File: src/rtl/multisim_serializer_pkg.sv
// Shared definitions for multisim_push_serializer.
//   state_e              : serializer states (IDLE, HEADER, SEND)
//   HDR_*                : bit placement of the header beat fields
//   num_beats(msg, data) : beats needed to carry one message
package multisim_serializer_pkg;

  typedef enum logic [1:0] {
    IDLE   = 2'd0,
    HEADER = 2'd1,
    SEND   = 2'd2
  } state_e;

  localparam int HDR_BEATS_LSB = 0;
  localparam int HDR_SEQ_LSB   = 16;
  localparam int HDR_FIELD_W   = 16;

  function automatic int num_beats(input int msg_w, input int data_w);
    return (msg_w + data_w - 1) / data_w;
  endfunction

endpackage

File: src/rtl/multisim_push_serializer.sv
// multisim_push_serializer: splits one MSG_WIDTH-bit message into
// DATA_WIDTH-bit beats, least-significant beat first.
//
// Ports:
//   clk      : sole clock, rising edge
//   rst      : asynchronous active-high reset
//   in_vld   : message valid
//   in_rdy   : serializer can accept a message (0 while rst=1)
//   in_data  : message payload, sampled on in_vld && in_rdy
//   out_vld  : beat valid (to push client data_vld)
//   out_rdy  : beat accepted (from push client data_rdy)
//   out_data : current beat, 0 whenever out_vld=0
//   busy     : high from message acceptance until the last beat handshakes
//
// Handshake: a transfer happens on a rising edge where vld && rdy. Once
// out_vld rises it stays high, with out_data stable, until that edge.
//
// Macro MULTISIM_SERIALIZER_HEADER_EN: when defined, every message is
// preceded by a header beat {seq[15:0], NUM_BEATS[15:0]}.
module multisim_push_serializer
  import multisim_serializer_pkg::*;
#(
  parameter int MSG_WIDTH  = 256,
  parameter int DATA_WIDTH = 64
) (
  input  logic                  clk,
  input  logic                  rst,
  input  logic                  in_vld,
  output logic                  in_rdy,
  input  logic [MSG_WIDTH-1:0]  in_data,
  output logic                  out_vld,
  input  logic                  out_rdy,
  output logic [DATA_WIDTH-1:0] out_data,
  output logic                  busy
);

  localparam int NUM_BEATS = num_beats(MSG_WIDTH, DATA_WIDTH);
  localparam int CNT_W     = $clog2(NUM_BEATS + 1);
  // The message register is padded to a whole number of beats so the
  // final beat reads zeros above MSG_WIDTH without extra masking.
  localparam int PAD_W     = NUM_BEATS * DATA_WIDTH;

  localparam logic [CNT_W-1:0] LAST_BEAT = CNT_W'(NUM_BEATS - 1);

  localparam logic [1:0] ST_IDLE   = 2'(IDLE);
  localparam logic [1:0] ST_SEND   = 2'(SEND);
`ifdef MULTISIM_SERIALIZER_HEADER_EN
  localparam logic [1:0] ST_HEADER = 2'(HEADER);
`endif

  logic [1:0]            state;
  logic [CNT_W-1:0]      beat_cnt;
  logic [PAD_W-1:0]      msg_q;
  logic [DATA_WIDTH-1:0] beat_data;

  assign beat_data = msg_q[int'(beat_cnt) * DATA_WIDTH +: DATA_WIDTH];

`ifdef MULTISIM_SERIALIZER_HEADER_EN
  logic [HDR_FIELD_W-1:0] seq_q;
  logic [DATA_WIDTH-1:0]  hdr_data;

  if (DATA_WIDTH < 32) begin : g_hdr_width_check
    $error("multisim_push_serializer: header needs DATA_WIDTH >= 32");
  end

  always_comb begin
    hdr_data = '0;
    hdr_data[HDR_BEATS_LSB +: HDR_FIELD_W] = HDR_FIELD_W'(NUM_BEATS);
    hdr_data[HDR_SEQ_LSB +: HDR_FIELD_W]   = seq_q;
  end
`endif

  // Outputs decode straight from state so reset clears them asynchronously.
  always_comb begin
    in_rdy   = !rst && (state == ST_IDLE);
    busy     = (state != ST_IDLE);
    out_vld  = (state == ST_SEND);
    out_data = '0;
    if (state == ST_SEND) out_data = beat_data;
`ifdef MULTISIM_SERIALIZER_HEADER_EN
    if (state == ST_HEADER) begin
      out_vld  = 1'b1;
      out_data = hdr_data;
    end
`endif
  end

  always_ff @(posedge clk or posedge rst) begin
    if (rst) begin
      state    <= ST_IDLE;
      beat_cnt <= '0;
      msg_q    <= '0;
`ifdef MULTISIM_SERIALIZER_HEADER_EN
      seq_q    <= '0;
`endif
    end else begin
      case (state)
        ST_IDLE: begin
          if (in_vld && in_rdy) begin
            msg_q    <= PAD_W'(in_data);
            beat_cnt <= '0;
`ifdef MULTISIM_SERIALIZER_HEADER_EN
            state    <= ST_HEADER;
`else
            state    <= ST_SEND;
`endif
          end
        end
`ifdef MULTISIM_SERIALIZER_HEADER_EN
        ST_HEADER: begin
          if (out_rdy) begin
            seq_q    <= seq_q + 1'b1;
            beat_cnt <= '0;
            state    <= ST_SEND;
          end
        end
`endif
        ST_SEND: begin
          if (out_rdy) begin
            if (beat_cnt == LAST_BEAT) begin
              beat_cnt <= '0;
              state    <= ST_IDLE;
            end else begin
              beat_cnt <= beat_cnt + 1'b1;
            end
          end
        end
        default: state <= ST_IDLE;
      endcase
    end
  end

endmodule

File: config.mk
export PLATFORM = ihp-sg13g2
export DESIGN_NAME = multisim_push_serializer
export DESIGN_NICKNAME = d
export VERILOG_FILES = /design/src/rtl/multisim_serializer_pkg.sv /design/src/rtl/multisim_push_serializer.sv
export SDC_FILE = /design/constraint.sdc
export NUM_CORES = 1
export LEC_CHECK = 0
export BUFFER_PORTS_ARGS = -buffer_cell sg13g2_buf_4
export CAP_MARGIN = 20
export CORE_ASPECT_RATIO = 0.8
export CORE_UTILIZATION = 24
export DETAILED_ROUTE_END_ITERATION = 10
export GPL_ROUTABILITY_DRIVEN = 0
export PLACE_DENSITY = 0.39
export SKIP_LAST_GASP = 1
export SLEW_MARGIN = 5
export SYNTH_ARGS = -nofsm -noshare
export SYNTH_HDL_FRONTEND = slang
export SYNTH_SLANG_ARGS = --single-unit
export TNS_END_PERCENT = 20
File: constraint.sdc
create_clock -name clk -period 5.2 [get_ports clk]
set_input_delay 1.04 -clock clk [delete_from_list [all_inputs] [get_ports clk]]
set_output_delay 1.04 -clock clk [all_outputs]
set_load 0.05 [all_outputs]
==> reports/qor.yml, run 1 <==
clock_skew_ns: 0.00321
arrival_ns: 2.02
wl_per_cell_um: 39.9
fin_hold_ws_ns: 0.312
fanout_violations: 0
relSlewSlack_pct: 89.5
p_sw_share_pct: 25.4
synth_xor_area_share_pct: 0
synthCells: 926
status: "complete, no violations"
worstSkewPairLatency_ns: 0.27
period_share_pct: 58.9
drc: 0
port_buffers: 326
layout_setup_ws_ns: 2.14
min_path_cells: 1
cts.sinks: 260
pwr-share-seq_pct: 47.5
hold_start: "msg_q[18]"
maxCapViolCount: 0
power.density_nw_per_um2: 319
post-route-min-period_ns: 3.06
pre_cts_slack_ns: 2.36
yosysTopAreaCellShare_pct: 56.2
cts_made_buffers: 42
ios: 327
max-clock-path-buffers: 3
critPathMaxFanout: 8
rr_endpoint: "msg_q[159]"
synth_comb_area_leader: "multiplexers"
synth.avg_cell_area_um2: 24.5
synth_top_area_cell: "dfrbpq_1"
p_switching_mw: 2.36
synth_mux_area_share_pct: 25.6
antenna_cells: 0
max_freq_ghz: 0.327
reg2reg_depth: 8
crit_slowest_cell: "or3_1"
antenna_found_initial: 0
setup_violations: 0
drv_slew: 0
power.leakage_nw: 4270
start_util_pct: 24.3
cts_root_buf: "buf_16"
dp_hpwl_um: 43900
postCtsHoldBufs: 0
yosysUniqueCellTypes: 20
tns_ns: 0
yosysWarnings: 1
yosys.area_share.simple_pct: 5.75
die_h_um: 310
dieWidth_um: 379
die-area_um2: 117000
finalPower_mw: 9.26
r2r_start: "state[1]"
wl_um: 54400
power_frac_clock_pct: 22.1
syn_nets: 1186
reg2reg_slack_ns: 3.24
ys_ff_latch: 260
hp-class: "flop to flop"
hold_end: "msg_q[18]"
fin_nets: 1620
startpoint_type: "flop"
grt_pass1_vias: 9596
end_kind: "output pin"
dr.pass1.iters: 5
area_delta_synth_final_pct: 28.0
worstMarginPinSlew_ns: 0.263
drt_iter0_markers: 258
grt_usage_pct: 6.02
internal_power_mw: 6.90
yosysSeqAreaShare_pct: 56.2
h-tree-depth: 3
viasPerCell: 5.89
cts_tree: "done"
synth_compound_area_share_pct: 5.34
synthTopCellsByArea: "dfrbpq_1 (56%), mux2_1 (26%), buf_16 (4.6%)"
grt_max_degree: 9
tap_cells: 0
combinationalPowerShare_pct: 30.5
ir_worst_vdd_v: 0.00569
gr-total-overflow: 0
hold_viol_final: 0
path_clk_slew_ns: 0.02
grt_pass1_wl_um: 78700
cpMostUsedCell: "buf_1"
rows: 72
drive_above_1_share_pct: 27.8
rsz0062_at_grt: "false"
ant_nets: 0
cts_setup_buffers: 0
slowest_delay_ns: 0.29
synth_area_um2: 22700
cts_resized: 0
critical_path_required_ns: 4.16
vias: 8052
coreArea_um2: 93400
critPathKind: "flop to output pin"
worstPathCellList: "inv_1, or3_1, buf_1, buf_1, buf_1, buf_1, o21ai_1, buf_4"
-- how the worst max path moves through the flow --
stage | from | endpoint | slack, ns
3_5_place_dp | rst | msg_q[217] | 2.36
6_report | state[1] | out_data[48] | 2.14
4_1_cts | state[1] | out_data[48] | 2.02
3_3_place_gp | rst | msg_q[217] | 2.41
2_1_floorplan | rst | beat_cnt[0] | 1.73
5_1_grt | state[1] | out_data[48] | 1.89
-- state kept, by name (all words and copies together), names as in the netlist --
| signal | cells |
|---|---|
| beat_cnt | 3 |
| state | 1 |
| msg_q | 256 |
-- per-layer routing --
metal	track usage (%)	part of all wire [%]	up-vias	wire [µm]
Metal1	-	-	4346	-
Metal2	14.3	55	3698	29900
Metal3	10.1	45	8	24500
Metal4	0	0.064	0	35
Metal5	0	0	-	0
-- final cells by class --
type / count / area (µm²)
Clock inverter: 1 / 10.9
Sequential cell: 260 / 12700
Inverter: 2 / 12.7
Clock buffer: 49 / 2220
Fill cell: 6000 / 64400
Timing Repair Buffer: 458 / 5690
Multi-Input combinational cell: 596 / 8320
-- power by group through the flow --
stage | clock network [mW] | registers, mW | logic (mW)
after floorplan | 0 | 4.32 | 2.17
after global placement | 0 | 4.44 | 2.88
after detailed placement | 0 | 4.43 | 2.87
after CTS | 2.08 | 4.41 | 2.88
after global routing | 2.16 | 4.49 | 3.07
final | 2.04 | 4.40 | 2.82
-- through the flow --
| stage | util [%] | cells | instance area (µm²) |
|---|---|---|---|
| global placement | 28.7 | 1316 | 26800 |
| floorplan | - | 926 | 22700 |
| CTS | 31.0 | 1366 | 29000 |
| finish | 31.0 | 1366 | 29000 |
| global route | 31.0 | 1366 | 29000 |
| detailed placement | 28.7 | 1316 | 26800 |
-- layout by cell type (no fill, tap or decap), types with 2 or more instances in the layout --
master | Yosys | layout
buf_4 | 3 | 326
dfrbpq_1 | 260 | 260
nor2b_1 | 64 | 64
nand2_1 | 5 | 5
a21oi_1 | 64 | 64
mux2_1 | 320 | 320
buf_16 | 23 | 49
buf_1 | 3 | 131
nand3b_1 | 2 | 2
o21ai_1 | 68 | 68
nand2b_1 | 67 | 67
-- cells in the mapped netlist --
cell,n
nand3_1,1
a21o_1,1
o21ai_1,68
or3_1,1
dfrbpq_1,260
nand3b_1,2
buf_2,30
nor2_2,1
buf_8,9
mux2_1,320
buf_1,3
buf_16,23
inv_1,2
nand2b_1,67
buf_4,3
and2_2,1
nor2b_1,64
a21oi_1,64
or2_1,1
nand2_1,5
-- cell families (layout without fill, tap and decap cells) --
logic type	after synthesis	count (layout)
multiplexers	320	320
flip-flops	260	260
AND/OR/NAND/NOR	143	143
AO/OA/AOI/OAI	133	133
buffers and inverters	70	510
-- worst max-delay path, delay by kind of cell (launching register included) --
kind | cells | cell delay (ns)
compound gates | 1 | 0.15
simple gates | 1 | 0.29
buf+inv | 6 | 1.02
flops | 1 | 0.28
Power figures use the tool's default switching activity.
==> inputs of run 2 (changes only) <==
--- a/config.mk
+++ b/config.mk
@@ -11,7 +11,7 @@
 export CORE_UTILIZATION = 24
 export DETAILED_ROUTE_END_ITERATION = 10
 export GPL_ROUTABILITY_DRIVEN = 0
-export PLACE_DENSITY = 0.39
+export PLACE_DENSITY = 0.38
 export SKIP_LAST_GASP = 1
 export SLEW_MARGIN = 5
 export SYNTH_ARGS = -nofsm -noshare
==> constraint.sdc (replaced) <==
create_clock -name clk -period 3.1 [get_ports clk]
set_input_delay 0.62 -clock clk [delete_from_list [all_inputs] [get_ports clk]]
set_output_delay 0.62 -clock clk [all_outputs]
set_load 0.05 [all_outputs]
==> reports/qor.yml, run 2 (synthesis gave the netlist of run 1 again) <==
tns_ns: 0  # unchanged
dr.pass1.iters: 4  # was 5
critPathMaxFanout: 8  # unchanged
mostFrequentLayoutCell: "buf_4"  # unchanged
slowest_delay_ns: 0.27  # was 0.29 ns
pwr-share-seq_pct: 47.2  # was 47.5%
grt_usage_pct: 6.21  # was 6.02%
post-route-min-period_ns: 2.34
fin_nets: 1635  # was 1620
layout_setup_ws_ns: 0.759  # was 2.14 ns
relSlewSlack_pct: 89.1  # was 89.5%
grt_max_degree: 9  # unchanged
rsz0062_at_grt: "false"  # unchanged
clock_skew_ns: 0.00643  # was 0.00321 ns
cts_setup_buffers: 0  # unchanged
reg_top3: "msg_q x256, beat_cnt x3, state x1"  # unchanged
cts_root_buf: "buf_16"  # unchanged
h-tree-depth: 3  # unchanged
viasPerCell: 5.89  # about the same
cts.sinks: 260  # unchanged
grt-busiest-layer: "Metal2"  # unchanged
arrival_ns: 1.72  # was 2.02 ns
hp-class: "flop to flop"  # unchanged
dp.cells: 1331  # was 1316
num-fill-cells: 5990  # was 6000
cts_made_buffers: 42  # unchanged
p_sw_share_pct: 25.5  # was 25.4%
drv_slew: 0  # unchanged
antenna_cells: 0  # unchanged
reg2reg_depth: 6  # was 8
port_buffers: 326  # unchanged
tap_cells: 0  # unchanged
wl_um: 56100  # was 54400 µm
maxCapViolCount: 0  # unchanged
power_frac_clock_pct: 21.9  # was 22.1%
coreArea_um2: 93400  # unchanged
drc: 0  # unchanged
vias: 8132  # was 8052
die_h_um: 310  # unchanged
grt_util_metal3_pct: 10.6  # was 10.1%
worstSkewPairLatency_ns: 0.27  # about the same
drive_above_1_share_pct: 28.5  # was 27.8%
gr-total-overflow: 0  # unchanged
p_switching_mw: 3.97  # was 2.36 mW
ir_worst_vdd_v: 0.00885  # was 0.00569 V
ant_nets: 0  # unchanged
grt_pass1_vias: 9785  # was 9596
startpoint_type: "flop"  # unchanged
end_kind: "output pin"  # unchanged
cts_tree: "done"  # unchanged
dieWidth_um: 379  # unchanged
ios: 327  # unchanged
hold_viol_final: 0  # unchanged
die-area_um2: 117000  # unchanged
grt_pass1_wl_um: 80900  # was 78700 µm
critPathKind: "flop to output pin"  # unchanged
combinationalPowerShare_pct: 30.9  # was 30.5%
postCtsHoldBufs: 0  # unchanged
max-clock-path-buffers: 3  # unchanged
min_path_cells: 1  # unchanged
gr-usage-metal2_pct: 14.5  # was 14.3%
period_share_pct: 75.5
area_delta_synth_final_pct: 28.7  # was 28.0%
critical_path_required_ns: 2.48  # was 4.16 ns
worstPathCellList: "inv_1, or3_1, buf_4, buf_2, buf_1, o21ai_1, buf_4"  # was inv_1, or3_1, buf_1, buf_1, buf_1, buf_1, o21ai_1, buf_4
start_util_pct: 24.3  # unchanged
status: "complete, no violations"  # unchanged
cts_resized: 0  # unchanged
rows: 72  # unchanged
regMostFlops: "msg_q"  # unchanged
internal_power_mw: 11.6  # was 6.90 mW
layout_common_cells: "buf_4 (327), mux2_1 (320), dfrbpq_1 (260), buf_1 (132), o21ai_1 (68)"  # was buf_4 (326), mux2_1 (320), dfrbpq_1 (260), buf_1 (131), o21ai_1 (68)
power.leakage_nw: 4260  # was 4270 nW
crit_slowest_cell: "dfrbpq_1"  # was or3_1
layout.cells.non_filler: 1381  # was 1366
max_freq_ghz: 0.427
largest_reg_flops: 256  # unchanged
post-route-util_pct: 31.2  # was 31.0%
fanout_violations: 0  # unchanged
antenna_found_initial: 0  # unchanged
dp_hpwl_um: 45100  # was 43900 µm
worstMarginPinSlew_ns: 0.274  # was 0.263 ns
cpMostUsedCell: "buf_4"  # was buf_1
wl_per_cell_um: 40.6  # was 39.9 µm
setup_violations: 0  # unchanged
path_clk_slew_ns: 0.03  # was 0.02 ns
drt_iter0_markers: 245  # was 258
grt_use_metal4_pct: 0  # unchanged
power.density_nw_per_um2: 535  # was 319 nW/µm²
pre_cts_slack_ns: 0.962  # was 2.36 ns
## run 2: layer usage
metal / vias up / routed length (µm)
Metal1: 4365 / -
Metal2: 3753 / 30500
Metal3: 14 / 25500
Metal4: 0 / 41
Metal5: - / 0
## run 2: worst paths after layout
check                           startpoint           end  slack [ns]
min in group asynchronous              rst    msg_q[141]        0.82
worst max-delay path              state[1]  out_data[21]        0.76
worst min register to register    msg_q[3]      msg_q[3]        0.31
worst max register to register    state[1]    msg_q[225]        1.59
worst min-delay path              msg_q[3]      msg_q[3]        0.31
max in group asynchronous              rst    msg_q[115]        1.62
## run 2: power by group through the flow
stage / Clock [mW] / Sequential (mW) / Combinational, mW
floorplan: 0 / 7.25 / 3.64
global placement: 0 / 7.40 / 4.96
detailed placement: 0 / 7.40 / 4.93
CTS: 3.49 / 7.37 / 4.95
global route: 3.62 / 7.51 / 5.27
finish: 3.42 / 7.35 / 4.82
## run 2: cell type report
type | count | area [µm²] | area share [%]
Inverter | 2 | 12.7 | 0.0436
Timing Repair Buffer | 473 | 5860 | 20.1
Clock inverter | 1 | 10.9 | 0.0373
Multi-Input combinational cell | 596 | 8320 | 28.5
Clock buffer | 49 | 2220 | 7.62
Sequential cell | 260 | 12700 | 43.7
## run 2: worst max-delay path, delay by kind of cell (launching register included)
family | cells | cell delay [ns]
buf+inv | 5 | 0.74
flops | 1 | 0.27
compound gates | 1 | 0.16
simple gates | 1 | 0.26
## run 2: stage by stage
| stage | hold WS (ns) | total power [mW] | area (µm²) |
|---|---|---|---|
| finish | 0.312 | 15.6 | 29200 |
| global route | 0.321 | 16.4 | 29200 |
| CTS | 0.316 | 15.8 | 29200 |
| detailed placement | 0.308 | 12.3 | 26900 |
| global placement | 0.307 | 12.4 | 26900 |
| floorplan | 0.295 | 10.9 | 22700 |
==> inputs of run 3 (changes only) <==
--- a/config.mk
+++ b/config.mk
@@ -5,6 +5,7 @@
 export SDC_FILE = /design/constraint.sdc
 export NUM_CORES = 1
 export LEC_CHECK = 0
+export ABC_AREA = 1
 export BUFFER_PORTS_ARGS = -buffer_cell sg13g2_buf_4
 export CAP_MARGIN = 20
 export CORE_ASPECT_RATIO = 0.8
==> constraint.sdc (replaced) <==
create_clock -name clk -period 2.3 [get_ports clk]
set_input_delay 0.46 -clock clk [delete_from_list [all_inputs] [get_ports clk]]
set_output_delay 0.46 -clock clk [all_outputs]
set_load 0.05 [all_outputs]
==> reports/qor.yml, run 3 <==
internal_power_mw: 15.0  # was 11.6 mW
port_buffers: 326  # unchanged
antenna_cells: 0  # unchanged
yosysMostFrequentCell: "nand2_1"  # was mux2_1
largest_reg_flops: 256  # unchanged
synth_commonest_cells: "nand2_1 (315), dfrbpq_1 (260), o21ai_1 (238), inv_1 (177), a21oi_1 (112)"  # was mux2_1 (320), dfrbpq_1 (260), o21ai_1 (68), nand2b_1 (67)
layout.cells.non_filler: 1869  # was 1381
fanout_violations: 0  # unchanged
setup_violations: 0  # unchanged
wl_um: 64600  # was 56100 µm
ios: 327  # unchanged
startpoint_type: "flop"  # unchanged
ys_ff_latch: 260  # unchanged
synth.avg_cell_area_um2: 16.7  # was 24.5 µm²
regMostFlops: "msg_q"  # unchanged
yosysUniqueCellTypes: 19  # was 20
worst-path-buf-inv: 4  # was 5
arrival_ns: 1.63  # was 1.72 ns
slowest_delay_ns: 0.33  # was 0.27 ns
critPathMaxFanout: 8  # unchanged
drt_iter0_markers: 387  # was 245
relSlewSlack_pct: 85.8  # was 89.1%
clock_skew_ns: 0.00349  # was 0.00643 ns
finalPower_mw: 21.3  # was 15.6 mW
status: "complete, no violations"  # unchanged
die_h_um: 313  # was 310 µm
dp_hpwl_um: 53000  # was 45100 µm
pwr-share-seq_pct: 45.6  # was 47.2%
maxCapViolCount: 0  # unchanged
synth_top_area_cell: "dfrbpq_1"  # unchanged
max-clock-path-buffers: 3  # unchanged
fin_nets: 2123  # was 1635
critPathKind: "flop to output pin"  # unchanged
max_freq_ghz: 0.479
coreArea_um2: 95800  # was 93400 µm²
layout_common_cells: "buf_4 (330), nand2_1 (315), dfrbpq_1 (260), o21ai_1 (238), buf_1 (186)"  # was buf_4 (327), mux2_1 (320), dfrbpq_1 (260), buf_1 (132), o21ai_1 (68)
syn_nets: 1645  # was 1186
worstSkewPairLatency_ns: 0.28  # was 0.27 ns
drv_slew: 0  # unchanged
power_frac_clock_pct: 21.6  # was 21.9%
antenna_found_initial: 0  # unchanged
reg_top3: "msg_q x256, beat_cnt x3, state x1"  # unchanged
ir_worst_vdd_v: 0.0156  # was 0.00885 V
tap_cells: 0  # unchanged
critical_path_required_ns: 1.84  # was 2.48 ns
grt_max_degree: 9  # unchanged
period_share_pct: 90.8
rows: 73  # was 72
area_delta_synth_final_pct: 30.5  # was 28.7%
postCtsHoldBufs: 0  # unchanged
gr-total-overflow: 0  # unchanged
dp.cells: 1819  # was 1331
yosysWarnings: 1  # unchanged
synth_top_flop_cell: "dfrbpq_1"  # unchanged
drc: 0  # unchanged
die-area_um2: 120000  # was 117000 µm²
cts_made_buffers: 42  # unchanged
rsz0062_at_grt: "true"  # was false
start_util_pct: 24.2  # was 24.3%
h-tree-depth: 3  # unchanged
power.leakage_nw: 4300  # was 4260 nW
yosysTopAreaCellShare_pct: 55.0  # was 56.2%
yosysSeqAreaShare_pct: 55.0  # was 56.2%
ant_nets: 0  # unchanged
p_switching_mw: 6.33  # was 3.97 mW
dieWidth_um: 382  # was 379 µm
hp-class: "flop to flop"  # unchanged
p_sw_share_pct: 29.7  # was 25.5%
cts_root_buf: "buf_16"  # unchanged
crit_slowest_cell: "dfrbpq_1"  # unchanged
grt_pass1_wl_um: 93000  # was 80900 µm
vias: 10517  # was 8132
combinationalPowerShare_pct: 32.8  # was 30.9%
worstMarginPinSlew_ns: 0.356  # was 0.274 ns
wl_per_cell_um: 34.5  # was 40.6 µm
dr.pass1.iters: 4  # unchanged
end_kind: "output pin"  # unchanged
grt_pass1_vias: 11661  # was 9785
post-route-min-period_ns: 2.09
path_clk_slew_ns: 0.03  # about the same
hold_viol_final: 0  # unchanged
viasPerCell: 5.63  # was 5.89
drive_above_1_share_pct: 21.5  # was 28.5%
crit_family: "buffers and inverters"  # unchanged
synthTopCellsByArea: "dfrbpq_1 (55%), nand2_1 (9.9%), o21ai_1 (9.3%)"  # was dfrbpq_1 (56%), mux2_1 (26%), buf_16 (4.6%)
power.density_nw_per_um2: 706  # was 535 nW/µm²
synth_area_um2: 23200  # was 22700 µm²
cts.sinks: 260  # unchanged
grt_usage_pct: 6.98  # was 6.21%
synthCells: 1385  # was 926
cts_tree: "done"  # unchanged
tns_ns: 0  # unchanged
mostFrequentLayoutCell: "buf_4"  # unchanged
worstPathCellList: "buf_2, buf_1, buf_1, nand2_1, o21ai_1, nand2_1, a21oi_1, buf_4"  # was inv_1, or3_1, buf_4, buf_2, buf_1, o21ai_1, buf_4
run 3: cell count changes after synthesis, moves of 35 or more:
cell,delta
nand2_1,+310
o21ai_1,+170
nor2b_1,-63
mux2_1,-235
inv_1,+175
a21oi_1,+48
nand2b_1,-35
nand3_1,+60
run 3: per-stage QoR:
| stage | instance area [µm²] | util (%) | hold WS, ns | setup slack, ns |
|---|---|---|---|---|
| 6_report | 30200 | 31.6 | 0.299 | 0.210 |
| 5_1_grt | 30200 | 31.6 | 0.285 | -0.0384 |
| 4_1_cts | 30200 | 31.6 | 0.288 | 0.0957 |
| 3_5_place_dp | 28000 | 29.2 | 0.292 | 0.451 |
| 3_3_place_gp | 28000 | 29.2 | 0.281 | 0.449 |
| 2_1_floorplan | 23200 | - | 0.264 | 0.491 |
run 3: final timing paths:
kind,startpoint,endpoint,slack [ns],cells after the start
max,beat_cnt[0],out_data[7],0.21,8
min,msg_q[143],msg_q[143],0.30,2
max reg2reg,state[1],msg_q[161],0.62,8
min reg2reg,msg_q[143],msg_q[143],0.30,2
max in group asynchronous,rst,msg_q[158],1.16,5
min in group asynchronous,rst,msg_q[15],0.53,3
run 3: layer usage:
metal   share of wire, %  up-vias  routed length [µm]  track usage, %
Metal1                 -     5646                   -               -
Metal2                56     4809               36000            17.2
Metal3                43       59               27900            11.3
Metal4               1.0        3                 669               0
Metal5             0.033        -                  21               0
run 3: cell families (layout without fill, tap and decap cells):
kind of cell	Yosys count	count (layout)	share of synthesized area (%)
muxes	85	85	6.66
AOI/OAI and AO/OA	350	350	13.7
buffers and inverters	277	761	10.9
DFF	260	260	55.0
and+or+nand+nor	413	413	13.7
run 3: final cells by class:
| cell class | instances | area (µm²) |
|---|---|---|
| inverter | 178 | 976 |
| multi-input combinational | 848 | 7900 |
| clock buffer | 49 | 2220 |
| fill | 6370 | 65500 |
| sequential | 260 | 12700 |
| clock inverter | 1 | 10.9 |
| timing repair buffer | 533 | 6380 |
run 3: repair_timing:
action                                  CTS  global route
resized for setup                         0             1
setup buffers                             0             0
endpoints found under the setup margin    0             7
run 3: worst register-to-register path, delay by kind of cell (launching register included):
family	cells	stage delay, ns
flip-flops	1	0.17
buffers and inverters	5	0.89
AND/OR/NAND/NOR	2	0.42
AO/OA/AOI/OAI	1	0.05
run 3: power groups by stage:
stage	Sequential (mW)	Combinational (mW)	Clock, mW
floorplan	9.62	4.82	0
global placement	9.82	7.12	0
detailed placement	9.82	7.10	0
CTS	9.76	7.14	4.69
global route	9.90	7.78	4.88
finish	9.73	6.99	4.62
